`config.mk`:
```
export PLATFORM = asap7
export DESIGN_NAME = inst_dispatch_split
export DESIGN_NICKNAME = d
export VERILOG_FILES = /design/src/rtl/dispatch_pkg.sv /design/src/rtl/dispatch_fifo.sv /design/src/rtl/inst_dispatch_split.sv
export SDC_FILE = /design/constraint.sdc
export NUM_CORES = 1
export LEC_CHECK = 0
export BUFFER_PORTS_ARGS = -buffer_cell BUFx2_ASAP7_75t_R
export CAP_MARGIN = 10
export CORE_MARGIN = 0.5
export CORE_UTILIZATION = 55
export CORNER = TC
export DETAILED_ROUTE_END_ITERATION = 8
export GPL_TIMING_DRIVEN = 0
export PLACE_DENSITY_LB_ADDON = 0.1
export SYNTH_ARGS = -nofsm -noshare
export SYNTH_HDL_FRONTEND = slang
export SYNTH_SLANG_ARGS = --single-unit
```
`constraint.sdc`:
```
# times in ps, capacitances in fF
create_clock -name clk -period 320 [get_ports clk]
set_clock_uncertainty 15 [all_clocks]
set_input_delay 16 -clock clk [delete_from_list [all_inputs] [get_ports clk]]
set_output_delay 16 -clock clk [all_outputs]
set_load 0.5 [all_outputs]
```
`src/rtl/dispatch_pkg.sv`:
```
// Shared opcodes, NOP encodings and the scalar/vector split rule used by the dispatch stage.
package dispatch_pkg;

  localparam logic [2:0]  OPC_VLOAD   = 3'b100;
  localparam logic [2:0]  OPC_VSTORE  = 3'b101;
  localparam logic [11:0] ADDI_PREFIX = 12'h200;
  localparam logic [31:0] SNOP        = 32'h2000_0000;
  localparam logic [31:0] VNOP        = 32'h1C00_0000;

  typedef struct packed {
    logic [31:0] s_inst;
    logic [31:0] v_inst;
    logic        need_s;
    logic        need_v;
  } split_t;

  // Vector memory ops need a scalar address-generation partner; other vector ops do not.
  function automatic split_t classify(input logic mode, input logic [31:0] inst);
    split_t r;
    r.s_inst = inst;
    r.v_inst = VNOP;
    r.need_s = 1'b1;
    r.need_v = 1'b0;
    if (mode) begin
      r.v_inst = inst;
      r.need_v = 1'b1;
      if (inst[31:29] == OPC_VLOAD || inst[31:29] == OPC_VSTORE) begin
        r.s_inst = {ADDI_PREFIX, inst[19:0]};
      end else begin
        r.s_inst = SNOP;
        r.need_s = 1'b0;
      end
    end
    return r;
  endfunction

endpackage

```
`src/rtl/dispatch_fifo.sv`:
```
// First-word-fall-through issue queue; push visible at head one cycle later, pop advances same edge.
// Pushes are refused on full regardless of a same-cycle pop; flush and reset clear it synchronously.
module dispatch_fifo #(
  parameter int                DATA_W    = 32,
  parameter int                DEPTH     = 4,
  parameter logic [DATA_W-1:0] EMPTY_VAL = '0
) (
  input  logic                         clk,
  input  logic                         rst,
  input  logic                         flush,
  input  logic                         push,
  input  logic                         pop,
  input  logic [DATA_W-1:0]            push_dat,
  output logic                         full,
  output logic                         empty,
  output logic [DATA_W-1:0]            head,
  output logic [$clog2(DEPTH+1)-1:0]   count
);

  localparam int AW = $clog2(DEPTH);
  localparam int CW = $clog2(DEPTH+1);

  logic [DATA_W-1:0] mem [DEPTH];
  logic [AW-1:0]     wr_ptr;
  logic [AW-1:0]     rd_ptr;
  logic              push_ok;
  logic              pop_ok;

  assign empty   = (count == '0);
  assign full    = (count == CW'(DEPTH));
  assign push_ok = push && !full && !flush && !rst;
  assign pop_ok  = pop && !empty && !flush && !rst;
  assign head    = empty ? EMPTY_VAL : mem[rd_ptr];

  // DEPTH is a power of two, so the pointers wrap by natural overflow.
  always_ff @(posedge clk) begin
    if (rst || flush) begin
      wr_ptr <= '0;
      rd_ptr <= '0;
      count  <= '0;
    end else begin
      if (push_ok) wr_ptr <= wr_ptr + 1'b1;
      if (pop_ok)  rd_ptr <= rd_ptr + 1'b1;
      if (push_ok && !pop_ok)      count <= count + 1'b1;
      else if (pop_ok && !push_ok) count <= count - 1'b1;
    end
  end

  always_ff @(posedge clk) begin
    if (push_ok) mem[wr_ptr] <= push_dat;
  end

endmodule

```
`src/rtl/inst_dispatch_split.sv`:
```
// Splits each fetched instruction into scalar and vector halves and queues them for the two decoders.
// in_ready drops when a required queue is full (both queues when PAIRED), and during flush or reset.
module inst_dispatch_split
  import dispatch_pkg::*;
#(
  parameter int DATA_W = 32,
  parameter int DEPTH  = 4,
  parameter int PAIRED = 1
) (
  input  logic                       clk,
  input  logic                       rst,
  input  logic                       flush,
  input  logic                       in_valid,
  output logic                       in_ready,
  input  logic                       in_mode,
  input  logic [DATA_W-1:0]          in_inst,
  output logic                       s_valid,
  input  logic                       s_ready,
  output logic [DATA_W-1:0]          s_inst,
  output logic                       v_valid,
  input  logic                       v_ready,
  output logic [DATA_W-1:0]          v_inst,
  output logic [$clog2(DEPTH+1)-1:0] s_count,
  output logic [$clog2(DEPTH+1)-1:0] v_count
);

  split_t cls;
  logic   s_full, v_full;
  logic   s_empty, v_empty;
  logic   room, accept;
  logic   s_push, v_push;

  assign cls = classify(in_mode, in_inst);

  // Decoupled mode only needs room on the sides that carry real work.
  assign room = (PAIRED != 0) ? (!s_full && !v_full)
                              : ((!cls.need_s || !s_full) && (!cls.need_v || !v_full));

  assign in_ready = room && !flush && !rst;
  assign accept   = in_valid && in_ready;
  assign s_push   = accept && ((PAIRED != 0) || cls.need_s);
  assign v_push   = accept && ((PAIRED != 0) || cls.need_v);
  assign s_valid  = !s_empty;
  assign v_valid  = !v_empty;

  dispatch_fifo #(
    .DATA_W   (DATA_W),
    .DEPTH    (DEPTH),
    .EMPTY_VAL(SNOP)
  ) u_s_fifo (
    .clk     (clk),
    .rst     (rst),
    .flush   (flush),
    .push    (s_push),
    .pop     (s_ready && s_valid),
    .push_dat(cls.s_inst),
    .full    (s_full),
    .empty   (s_empty),
    .head    (s_inst),
    .count   (s_count)
  );

  dispatch_fifo #(
    .DATA_W   (DATA_W),
    .DEPTH    (DEPTH),
    .EMPTY_VAL(VNOP)
  ) u_v_fifo (
    .clk     (clk),
    .rst     (rst),
    .flush   (flush),
    .push    (v_push),
    .pop     (v_ready && v_valid),
    .push_dat(cls.v_inst),
    .full    (v_full),
    .empty   (v_empty),
    .head    (v_inst),
    .count   (v_count)
  );

endmodule

```
# [Word-level counts from Yosys, hierarchy flattened]
# Memories as Yosys holds them, arrays and structs flattened. A register that Yosys moved wholly into a read port is not among the register bits.
# Index checks and enable logic that the tools add are counted.
[totals] reg_bits=14 ram_bits=256 in_bits=39 output_inout_bits=73 word_cells=75 mem_count=2
[mem_list] name="u_s_fifo.mem" depth=4 word_bits=32 rd=1 rd_clocked_by_memory_dff=1 wr=1 line_no="dispatch_fifo.sv:23" source="logic [DATA_W-1:0] mem [DEPTH];"
[mem_list] name="u_v_fifo.mem" depth=4 word_bits=32 rd=1 rd_clocked_by_memory_dff=1 wr=1 line_no="dispatch_fifo.sv:23"
[classes] n_addsub=8 eq_ne=4 muxes=17 reduce_logical=38
[ops] op="66-bit two-way mux" count=1
[ops] op="32-bit two-way mux" count=2
[ops] op="1-bit logical AND" count=22
[ops] op="20-bit two-way mux" count=1
[ops] op="3-bit equality test (second input constant)" count=4
[ops] op="3-bit two-way mux" count=4
[ops] op="1-bit logical NOT" count=10
[ops] op="2-bit by 1-bit adder with 2-bit output (second input constant)" count=4
[ops] op="2-bit two-way mux" count=4
[ops] op="3-bit by 1-bit adder with 3-bit output (second input constant)" count=2
[ops] op="3-bit logical NOT" count=2
[ops] op="3-bit by 1-bit subtractor with 3-bit output (second input constant)" count=2
[ops] op="1-bit two-way mux" count=5
[ops] op="2-bit nonzero test" count=2
[ops] op="1-bit logical OR" count=2

# [Depth between registers and ports, before layout]
# Gate-level depths: netlist of the first run.
[logic_depth] ltp_word=13 mapped_depth=10

# [By module]
# From an unflattened synthesis of the first run, not the netlist that was laid out.
[hier_totals] cells_unflattened=1614 hier_area_um2=204.076
[by_module_without_submodules] mod="dispatch_fifo at u_s_fifo" n_inst=1 cells_per_inst=766 area_each_um2=98.269
[by_module_without_submodules] mod="dispatch_fifo at u_v_fifo" n_inst=1 cells_per_inst=766 area_each_um2=98.240
[by_module_without_submodules] mod="inst_dispatch_split" n_inst=1 cells_per_inst=82 area_each_um2=7.567

# [Worst setup path before layout of the first run]
# No wires, ideal clock.
[synth_path] kind="reg-to-reg" start="register u_v_fifo.count[1]" end="memory u_s_fifo.mem[3][21]" setup_time_ps=18.8 arrival_time_ps=280.1 required_ps=286.2 path_slack_ps=6.1 path_stages_with_launch=9 path_buffers=3 synth_period_minus_slack_ps=313.9 cell_sequence="DFFHQNx1 -> AND2x2 -> AO221x1 -> BUFx6f -> OR4x1 -> BUFx6f -> BUFx6f -> NAND2x1 -> OA21x2"
[synth_via] elab_chain_cells=11
[synth_rtl] element="start, declared" line_no="dispatch_fifo.sv:17" source="output logic [$clog2(DEPTH+1)-1:0] count"
[synth_rtl] element="start signal, assigned" line_no="dispatch_fifo.sv:44" source="if (push_ok && !pop_ok) count <= count + 1'b1;"
[synth_rtl] element="start signal, assigned" line_no="dispatch_fifo.sv:45" source="else if (pop_ok && !push_ok) count <= count - 1'b1;"
[synth_rtl] element="3-bit equality test" line_no="dispatch_fifo.sv:30" source="assign full = (count == CW'(DEPTH));"
[synth_rtl] element="1-bit logical NOT" line_no="inst_dispatch_split.sv:36" source="assign room = (PAIRED != 0) ? (!s_full && !v_full)"
[synth_rtl] element="1-bit logical AND" line_no="inst_dispatch_split.sv:36"
[synth_rtl] element="1-bit logical AND (2 in series)" line_no="inst_dispatch_split.sv:39" source="assign in_ready = room && !flush && !rst;"
[synth_rtl] element="1-bit logical AND" line_no="inst_dispatch_split.sv:40" source="assign accept = in_valid && in_ready;"
[synth_rtl] element="1-bit logical AND (3 in series)" line_no="dispatch_fifo.sv:31" source="assign push_ok = push && !full && !flush && !rst;"
[synth_rtl] element="1-bit two-way mux" line_no="dispatch_fifo.sv:50" source="if (push_ok) mem[wr_ptr] <= push_dat;"
[synth_rtl] element="1-bit two-way mux (not written as such)" line_no="dispatch_fifo.sv:50"
[synth_rtl] element="end, declared" line_no="dispatch_fifo.sv:23"
# No other way between the ends.

# [Worst setup path after layout of the first run]
[layout_path] start="register u_v_fifo.count[0]" end="memory u_s_fifo.mem[1][25]"
# The elaborated chain is that of the path after synthesis.

==> reports/qor.csv, run 1 <==
metric;value;unit
worst_pin_slew;75.0;ps
instances_no_fill;2019;
startpoint_type;register;
yosysSeqAreaShare;41.5;%
synth_cell_types;31;
relSlewSlack;76.6;%
pwr-share-seq;51.2;%
insertion_delay;93;ps
internal_power;1.87;mW
synth_cells;1506;
final_layout_size_suffix_gt1_share;54.8;%
fin_hold_ws;7.89;ps
post_dp_cell_area;204;µm²
avgSynthCellArea;0.128;µm²
pwr-share-clk;31.3;%
grt_pass1_vias;13100;
netlist_area;192;µm²
pin_count;112;
dr.pass1.iters;4;
combPwrFrac;17.5;%
clkSinkCount;274;
insertedDiodeCount;0;
layout_common_cells;BUFx2 (293), DFFHQNx1 (271), NAND2x1 (237);
ant_nets;0;
min_period;342;ps
final_util;68.9;%
final_area;239;µm²
endpoint_kind;register;
area.growth.synth_to_final;24.3;%
dp_slack;-19.2;ps
die_y;19.7;µm
clock_path_buffers;3;
root_buffer;BUFx4;
vias;14300;
worst_ep_arrival_time;411;ps
min_period_over_period;107;%
mostFrequentLayoutCell;BUFx2;
die_x;19.7;µm
initial_core_util;55.4;%
fin_nets;1901;
cap_violations;0;
gp_congestion;0.568;
worst_slack;-21.5;ps
p_sw_share;24.4;%
place_hpwl;2.87;mm
fmax;2.93;GHz
setup-violations-final;219;
min_path_type;in2reg;
placed_cells;1753;
gr-total-overflow;0;
path_class;reg2reg;
synth_seq_cells;274;
finalHoldViolCount;0;
leakage;267;nW
rows;69;
rsz0062_at_grt;true;
drc;0;
cp_data_required_time;390;ps
ys_warn_count;1;
power.net_switching;0.603;mW
syn_nets;1545;
totalPowerFinal;2.48;mW
htreeDepth;2;
vdd_ir_drop_max;0.00288;V
port_buffers;109;
wirelength;4.43;mm
vias_per_cell;7.10;
worstPathMaxFanout;10;
tritoncts;done;
core;347;µm²
slew_viol_final;0;
drt_iter0_drc;208;
die_area;388;µm²
status;finished with violations;
finalSetupTns;-2210;ps
track_usage;13.3;%
wl_per_cell;2.19;µm
cts_made_buffers;34;
violations;setup timing;
power_density;10400;nW/µm²
clk_pin_slew_worst_paths;15;ps
grt_pass1_wl;6.65;mm
grt_max_degree;12;
-- routing by layer --
layer,vias up,GRT usage (%),wire length (µm)
M6,0,0,0
M4,162,1.85,316
M7,-,0,0
M1,5627,-,-
M5,0,2.79,129
M2,7827,30.8,1680
M3,719,29.0,2300
-- final timing paths --
| kind | from | to | slack (ps) | cells past startpoint |
|---|---|---|---|---|
| max | u_v_fifo.count[0]$_SDFFE_PP0P_ | u_s_fifo.mem[1][25]$_DFFE_PP_ | -22 | 11 |
| max reg2reg | u_v_fifo.count[0]$_SDFFE_PP0P_ | u_s_fifo.mem[1][25]$_DFFE_PP_ | -22 | 11 |
| min | in_inst[0] | u_s_fifo.mem[0][0]$_DFFE_PP_ | 8 | 6 |
| min reg2reg | u_v_fifo.mem[0][27]$_DFFE_PP_ | u_v_fifo.mem[0][27]$_DFFE_PP_ | 41 | 1 |
-- sequential cells by signal (all words and copies together) (netlist names), named ones only --
signal,count
u_s_fifo.mem,128
u_v_fifo.mem,128
u_s_fifo.count,3
u_v_fifo.count,3
u_s_fifo.rd_ptr,2
u_s_fifo.wr_ptr,2
u_v_fifo.rd_ptr,2
u_v_fifo.wr_ptr,2
-- cells in the mapped netlist --
cell type	n	area, µm²
AND2x4	1	0.146
BUFx6f	21	3.06
AND4x2	1	0.117
INVx2	2	0.117
AND4x1	7	0.714
OAI21x1	4	0.467
INVx1	147	6.43
OA21x2	197	20.1
NAND2x1	263	23.0
BUFx3	20	1.75
DFFHQNx1	274	79.9
AO221x1	1	0.146
AOI221x1	1	0.204
NOR2x1	124	10.8
BUFx2	61	4.45
OR3x1	7	0.612
AOI211x1	2	0.350
AOI21x1	3	0.350
XOR2x2	2	0.321
INVx6	1	0.117
BUFx4f	2	0.233
OA211x2	128	14.9
NAND3x1	1	0.160
AO21x2	60	6.12
AND3x1	7	0.612
AO21x1	67	5.86
XNOR2x2	8	1.28
BUFx12f	9	2.36
AND2x2	74	6.47
OR4x1	8	0.816
OR2x2	3	0.262
-- timing repair --
item | CTS | global route
gates cloned | 9 | 13
pin swaps | 8 | 25
endpoints found under the hold margin | 274 | 0
resized for setup | 128 | 125
setup endpoints to repair | 301 | 319
setup buffers | 19 | 20
hold buffers | 152 | 0
-- critical path, stage by stage, from the launching register on --
cell and delay [ps]:
DFFHQNx1 56, BUFx3 25, AND2x2 19, AO221x1 33, BUFx6f 23, INVx6 12
AND4x1 35, BUFx6f 26, BUFx6f 22, BUFx12f 20, NOR2x2 11, AO21x1 23
-- power groups by stage --
| stage | Sequential [mW] | Clock [mW] | Combinational, mW |
|---|---|---|---|
| 2_1_floorplan | 1.28 | 0 | 0.333 |
| 3_3_place_gp | 1.29 | 0 | 0.373 |
| 3_5_place_dp | 1.29 | 0 | 0.375 |
| 4_1_cts | 1.26 | 0.776 | 0.412 |
| 5_1_grt | 1.27 | 0.812 | 0.452 |
| 6_report | 1.27 | 0.776 | 0.433 |
-- cell type report --
type                            count  area (µm²)
Sequential cell                   274        79.9
Tap cell                          138        4.02
Clock inverter                      3       0.219
Fill cell                        1778         108
Multi-Input combinational cell    969        97.6
Clock buffer                       52        7.30
Buffer                            112        16.2
Inverter                          150        6.69
Timing Repair Buffer              321        27.0
-- kinds of logic (layout without fill, tap and decap cells) --
| logic type | count (synthesis) | count (layout) | share of synthesized area, % |
|---|---|---|---|
| buffers and inverters | 263 | 638 | 9.63 |
| DFF | 274 | 274 | 41.5 |
| AOI/OAI and AO/OA | 463 | 463 | 25.2 |
| xor gates and xnor gates | 10 | 10 | 0.834 |
| and+or+nand+nor | 496 | 496 | 22.8 |
Power figures use the tool's default switching activity.
==> run 2: changes to the inputs <==
- CAP_MARGIN: 10 -> unset
- CORE_UTILIZATION: 55 -> 56
- CTS_BUF_LIST: unset -> BUFx8_ASAP7_75t_R
==> run 2 against run 1 <==
Compared with the run above:
- the flow still finishes with violations (setup timing)
- clock power increased by 6.8%
- sequential power about the same
- global-route usage decreased by 0.40 points
- maximum frequency increased by 4.1%
- via count decreased by 2.4%
- critical path depth decreased by 2
- final cell count decreased by 3.5%
- register-to-register slack improved by 13 ps
- sequential share of layout area increased by 1.2 points
- power increased by 0.70%
- largest power group unchanged
- highest routed layer unchanged
==> reports/qor.csv, run 2 (synthesis results as in run 1) <==
metric;value;unit;change
status;finished with violations;;
violations;setup timing;;
worstPathMaxFanout;10;;unchanged
totalPowerFinal;2.49;mW;+0.70%
tritoncts;done;;
grt_pass1_vias;12600;;-3.6%
fmax;3.05;GHz;+4.1%
multi_input_area;95.2;µm²;-2.4%
wirelength;4.27;mm;-3.6%
cap_violations;0;;unchanged
r2r_setup_slack;-8;ps;+13 ps
track_usage;12.9;%;-0.40 points
finalHoldViolCount;0;;unchanged
setup-violations-final;80;;-63%
cts_made_buffers;34;;unchanged
clock_path_buffers;3;;unchanged
pin_count;112;;unchanged
final_layout_size_suffix_gt1_share;50.6;%;-4.2 points
drc;0;;unchanged
insertion_delay;79;ps;-13 ps
cp_data_required_time;377;ps;-12 ps
clk_pin_slew_worst_paths;15;ps;about the same
vias_per_cell;7.18;;+1.1%
finalSetupTns;-215;ps;+1995 ps
die_area;381;µm²;-1.7%
port_buffers;109;;unchanged
layout_common_cells;DFFHQNx1 (271), NAND2x1 (248), BUFx2 (215);;
fin_nets;1835;;-3.5%
worst_slack;-8.13;ps;+13.4 ps
seq_area;79.9;µm²;unchanged
rsz0062_at_grt;true;;
die_x;19.5;µm;-0.85%
core;339;µm²;-2.3%
min_path_type;in2reg;;
area.growth.synth_to_final;20.1;%;
grt_pass1_wl;6.38;mm;-4.1%
slew_viol_final;0;;unchanged
dr.pass1.iters;4;;unchanged
rows;68;;-1.4%
min_period_over_period;103;%;-4.2 points
ant_nets;0;;unchanged
vias;14000;;-2.4%
place_hpwl;2.83;mm;-1.1%
wl_per_cell;2.19;µm;-0.17%
n_fill_cell;1783;;+0.28%
endpoint_kind;register;;
root_buffer;BUFx8;;
worst_ep_arrival_time;385;ps;-26 ps
htreeDepth;2;;unchanged
worstHoldStart;in_inst[8];;
path_class;reg2reg;;
crit_start;u_v_fifo.count[1]$_SDFFE_PP0P_;;
min_period;328;ps;-13.4 ps
drt_iter0_drc;247;;+19%
gp_congestion;0.560;;-1.4%
insertedDiodeCount;0;;unchanged
relSlewSlack;77.8;%;+1.3 points
final_util;68.1;%;-0.73 points
mostFrequentLayoutCell;DFFHQNx1;;
power_density;10800;nW/µm²;+4.2%
clkSinkCount;274;;unchanged
initial_core_util;56.7;%;+1.3 points
top_regs;u_s_fifo.mem (128), u_v_fifo.mem (128);;
rr_startpoint;u_v_fifo.count[1]$_SDFFE_PP0P_;;
startpoint_type;register;;
grt_max_degree;12;;unchanged
gr-total-overflow;0;;unchanged
die_y;19.5;µm;-0.85%
vdd_ir_drop_max;0.00410;V;+42%
worst_pin_slew;70.9;ps;-4.11 ps
leakage;256;nW;-3.9%
## run 2: power breakdown
part	leakage, nW	internal, mW	switching (mW)
Sequential	60.7	1.18	0.0851
Clock	10.9	0.478	0.351
Combinational	185	0.259	0.146
Total	256	1.91	0.582
## run 2: per-layer routing
metal	share of wire, %	vias up	wire length [µm]	global-route usage, %
M2	40	7667	1700	30.9
M1	-	5493	-	-
M6	0	0	0	0
M3	50	702	2150	27.4
M5	2.5	0	107	2.38
M4	7.1	128	304	1.92
M7	0	-	0	0
## run 2: repair_timing
action                                 in CTS  in global routing
pin swaps                                   3                  9
hold buffers                               87                  0
gates cloned                                2                 15
endpoints found under the hold margin     268                  0
gates resized for setup                    94                 92
setup buffers                              12                 30
setup endpoints to repair                 292                269
## run 2: cell type report
class / instances / share of cell area [%]
Sequential cell: 274 / 34.6
Buffer: 112 / 6.81
Tap cell: 136 / 1.72
Multi-Input combinational cell: 969 / 41.2
Inverter: 150 / 2.90
Clock buffer: 45 / 3.41
Clock inverter: 8 / 0.151
Timing Repair Buffer: 255 / 9.19
## run 2: worst paths after layout
path | endpoint | cells after the start
min | u_v_fifo.mem[0][8]$_DFFE_PP_ | 5
max | u_s_fifo.mem[1][30]$_DFFE_PP_ | 9
max reg2reg | u_s_fifo.mem[1][30]$_DFFE_PP_ | 9
min reg2reg | u_v_fifo.mem[0][28]$_DFFE_PP_ | 1
## run 2: metrics by stage
stage | hold slack (ps) | instances | area, µm² | worst slack (ps)
2_1_floorplan | 17.1 | 1506 | 192 | 6.08
3_3_place_gp | 39.8 | 1751 | 204 | -18.3
3_5_place_dp | 39.8 | 1751 | 204 | -19.3
4_1_cts | 0.0534 | 1905 | 223 | -3.83
5_1_grt | 0.978 | 1949 | 231 | -13.4
6_report | 2.68 | 1949 | 231 | -8.13
## run 2: critical path, cell delays in order, from the launching register on
cell and delay (ps):
DFFHQNx2 67, AND2x2 27, AO221x1 33, BUFx6f 24, INVx6 12, AND4x1 40
BUFx6f 30, BUFx12f 25, NOR2x1 12, AO21x1 23
==> run 3: changes to the inputs <==
- SYNTH_HIERARCHICAL: unset -> 1
- SYNTH_MINIMUM_KEEP_SIZE: unset -> 0
==> run 3 against run 2 <==
Compared with the run above:
- the run still ends with setup timing unresolved
- final cell count rose by 6.6%
- design area rose by 6.6%
- critical path depth rose by 1
- worst hold slack got worse by 0.13 ps
- sequential share of layout area fell by 2.2 points
- first-iteration DRC count rose by 45%
- global-route usage rose by 1.4 points
- register-to-register slack got worse by 41 ps
- clock power fell by 3.9%
- critical endpoint is now u_v_fifo/mem[1][16]$_DFFE_PP_
- largest cell class unchanged
- highest routed layer is now M6
==> reports/qor.csv, run 3 <==
metric;value;unit;change
synth_cells;1614;;+7.2%
ant_nets;0;;unchanged
synth-main-ff-cell;DFFHQNx1;;
place_hpwl;3.45;mm;+22%
netlist_top_cells_area;DFFHQNx1 (39%), AOI21x1 (7.5%), OA211x2 (7.3%), OA21x2 (6.5%), AO21x1 (5.7%);;
syn_nets;1653;;+7.0%
grt_max_degree;11;;-1
grt_pass1_vias;14200;;+13%
vias_per_cell;7.73;;+7.7%
violations;setup timing;;
synth_common_cells;DFFHQNx1 (274), INVx1 (212), AO21x1 (132), AOI21x1 (132);;
pin_count;112;;unchanged
insertion_delay;80;ps;about the same
rows;70;;+2.9%
slowest_delay;67;ps;about the same
clock_path_buffers;3;;unchanged
cp_common_cell;INVx3;;
startpoint_type;register;;
cp_data_required_time;379;ps;+2 ps
cap_violations;0;;unchanged
grt_pass1_wl;7.43;mm;+16%
n_fill_cell;1904;;+6.8%
combPwrFrac;13.7;%;-2.5 points
path_class;reg2reg;;
endpoint_kind;register;;
synth_seq_cells;274;;unchanged
top_regs;u_s_fifo/mem (128), u_v_fifo/mem (128);;
power_density;9290;nW/µm²;-14%
final_layout_size_suffix_gt1_share;45.8;%;-4.7 points
vdd_ir_drop_max;0.00324;V;-21%
p_sw_share;23.6;%;+0.30 points
worst_slack;-49.4;ps;-41.2 ps
yosysSeqAreaShare;39.2;%;-2.4 points
port_buffers;111;;+1.8%
finalHoldViolCount;0;;unchanged
yosysTopAreaCell;DFFHQNx1;;
status;finished with violations;;
die_y;20.1;µm;+2.9%
area.growth.synth_to_final;20.7;%;
clk_pin_slew_worst_paths;16;ps;about the same
worst_pin_slew;65.4;ps;-5.52 ps
tritoncts;done;;
mostFrequentLayoutCell;DFFHQNx1;;
cts_made_buffers;36;;+5.9%
yosysMostFrequentCell;DFFHQNx1;;
path_cells;INVx2 -> AND2x4 -> OR4x1 -> OR2x2 -> INVx3 -> INVx3 -> AO211x2 -> OR3x2 -> BUFx3 -> AO21x2;;
synth_cell_types;30;;-3.2%
drc;0;;unchanged
worstPathMaxFanout;10;;unchanged
netlist_area;204;µm²;+6.1%
initial_core_util;56.8;%;+0.085 points
instances_no_fill;2077;;+6.6%
die_area;404;µm²;+5.8%
vias;16100;;+15%
insertedDiodeCount;0;;unchanged
ys_async_sr_fraction;0;%;unchanged
track_usage;14.3;%;+1.4 points
layout_common_cells;DFFHQNx1 (272), BUFx2 (223), INVx1 (221);;
placed_cells;1865;;+6.5%
worst-path-buf-inv;4;;unchanged
clkSinkCount;274;;unchanged
root_buffer;BUFx8;;
fin_nets;1957;;+6.6%
cp_slowest_cell;DFFHQNx1;;
slew_viol_final;0;;unchanged
dr.pass1.iters;5;;+1
die_x;20.1;µm;+2.9%
setup-violations-final;326;;+310%
min_period_over_period;115;%;+13 points
gr-total-overflow;0;;unchanged
pwr-share-clk;34.8;%;+1.6 points
core;359;µm²;+6.0%
synth_top_area_share;39.2;%;-2.4 points
power.net_switching;0.541;mW;-7.0%
htreeDepth;2;;unchanged
wl_per_cell;2.44;µm;+11%
wirelength;5.07;mm;+19%
worst_ep_arrival_time;428;ps;+43 ps
internal_power;1.75;mW;-8.6%
min_period;369;ps;+41.2 ps
gp_congestion;0.584;;+4.2%
leakage;288;nW;+13%
fin_hold_ws;2.55;ps;-0.133 ps
rsz0062_at_grt;true;;
fmax;2.71;GHz;-11%
drt_iter0_drc;358;;+45%
avgSynthCellArea;0.126;µm²;-0.99%
min_path_type;in2reg;;
relSlewSlack;79.6;%;+1.7 points
pwr-share-seq;51.5;%;+1.0 points
critical-path-top-delay-family;simple AND/OR/NAND/NOR gates;;
ys_warn_count;34;;+33
-- run 3: cell count changes after synthesis, sizes merged, moves of 56 or more --
cell   before  now
AO21      127  197
NOR2      124    2
OA21      197  130
AND4        8   64
INV       150  217
NAND2     263  130
AOI21       3  132
OR4         8   65
-- run 3: stage by stage --
stage / power [mW] / TNS, ps / instance area (µm²) / setup WS, ps / util [%]
3_3_place_gp: 1.49 / -17658 / 217 / -86.9 / 60.3
4_1_cts: 2.28 / -15594 / 235 / -57.0 / 65.5
6_report: 2.29 / -11471 / 246 / -49.4 / 68.6
5_1_grt: 2.34 / -14025 / 246 / -57.5 / 68.6
2_1_floorplan: 1.45 / -9709 / 204 / -53.3 / -
3_5_place_dp: 1.50 / -18343 / 217 / -91.6 / 60.3
-- run 3: kinds of logic (layout without fill, tap and decap cells) --
logic type                after synthesis  in the layout  share of synthesized area, %
AOI/OAI and AO/OA                     599            599                          31.2
and+or+nand+nor                       374            374                          17.4
buffers and inverters                 363            686                          12.0
DFF                                   274            274                          39.2
xor gates and xnor gates                4              4                         0.329
-- run 3: path summary, 6_finish.rpt --
kind | slack, ps | depth (start not counted) | startpoint | to
worst max register to register | -49 | 10 | u_s_fifo/count[2]$_SDFFE_PP0P_ | u_v_fifo/mem[1][16]$_DFFE_PP_
worst min-delay path | 3 | 5 | in_inst[8] | u_s_fifo/mem[2][8]$_DFFE_PP_
worst min register to register | 51 | 2 | u_v_fifo/rd_ptr[0]$_SDFFE_PP0P_ | register
worst max-delay path | -49 | 10 | u_s_fifo/count[2]$_SDFFE_PP0P_ | u_v_fifo/mem[1][16]$_DFFE_PP_
-- run 3: layout make-up --
class / count / area, µm² / area share [%]
clock buffer: 40 / 7.00 / 2.84
multi-input combinational: 977 / 100 / 40.8
tap: 140 / 4.08 / 1.66
clock inverter: 17 / 0.802 / 0.326
inverter: 217 / 9.80 / 3.98
sequential: 274 / 79.9 / 32.4
buffer: 145 / 19.6 / 7.97
timing repair buffer: 267 / 24.6 / 9.99
-- run 3: worst reg2reg max path: stages (launching register included) --
cell	delay, ps
DFFHQNx1	67
INVx2	21
AND2x4	24
OR4x1	35
OR2x2	28
INVx3	14
INVx3	12
AO211x2	33
OR3x2	50
BUFx3	34
AO21x2	32
-- run 3: what timing repair did --
item	CTS	global route
endpoints found under the setup margin	334	339
cloned	8	19
hold endpoints to repair	265	0
resized for setup	60	219
hold buffers	88	0
setup buffers	16	26
pin swaps	4	37
-- run 3: power by group through the flow --
stage	combinational, mW	clock, mW	sequential (mW)
final	0.313	0.797	1.18
after global routing	0.326	0.833	1.18
after CTS	0.307	0.798	1.18
after detailed placement	0.286	0	1.21
after global placement	0.283	0	1.21
after floorplan	0.244	0	1.21
-- run 3: per-layer routing --
| metal | GRT usage, % | wire length (µm) | up-vias |
|---|---|---|---|
| M7 | 0 | 0 | - |
| M6 | 0 | 4 | 0 |
| M5 | 2.46 | 91 | 4 |
| M4 | 2.66 | 562 | 113 |
| M3 | 27.8 | 2380 | 1137 |
| M2 | 37.0 | 2030 | 8678 |
| M1 | - | - | 6121 |
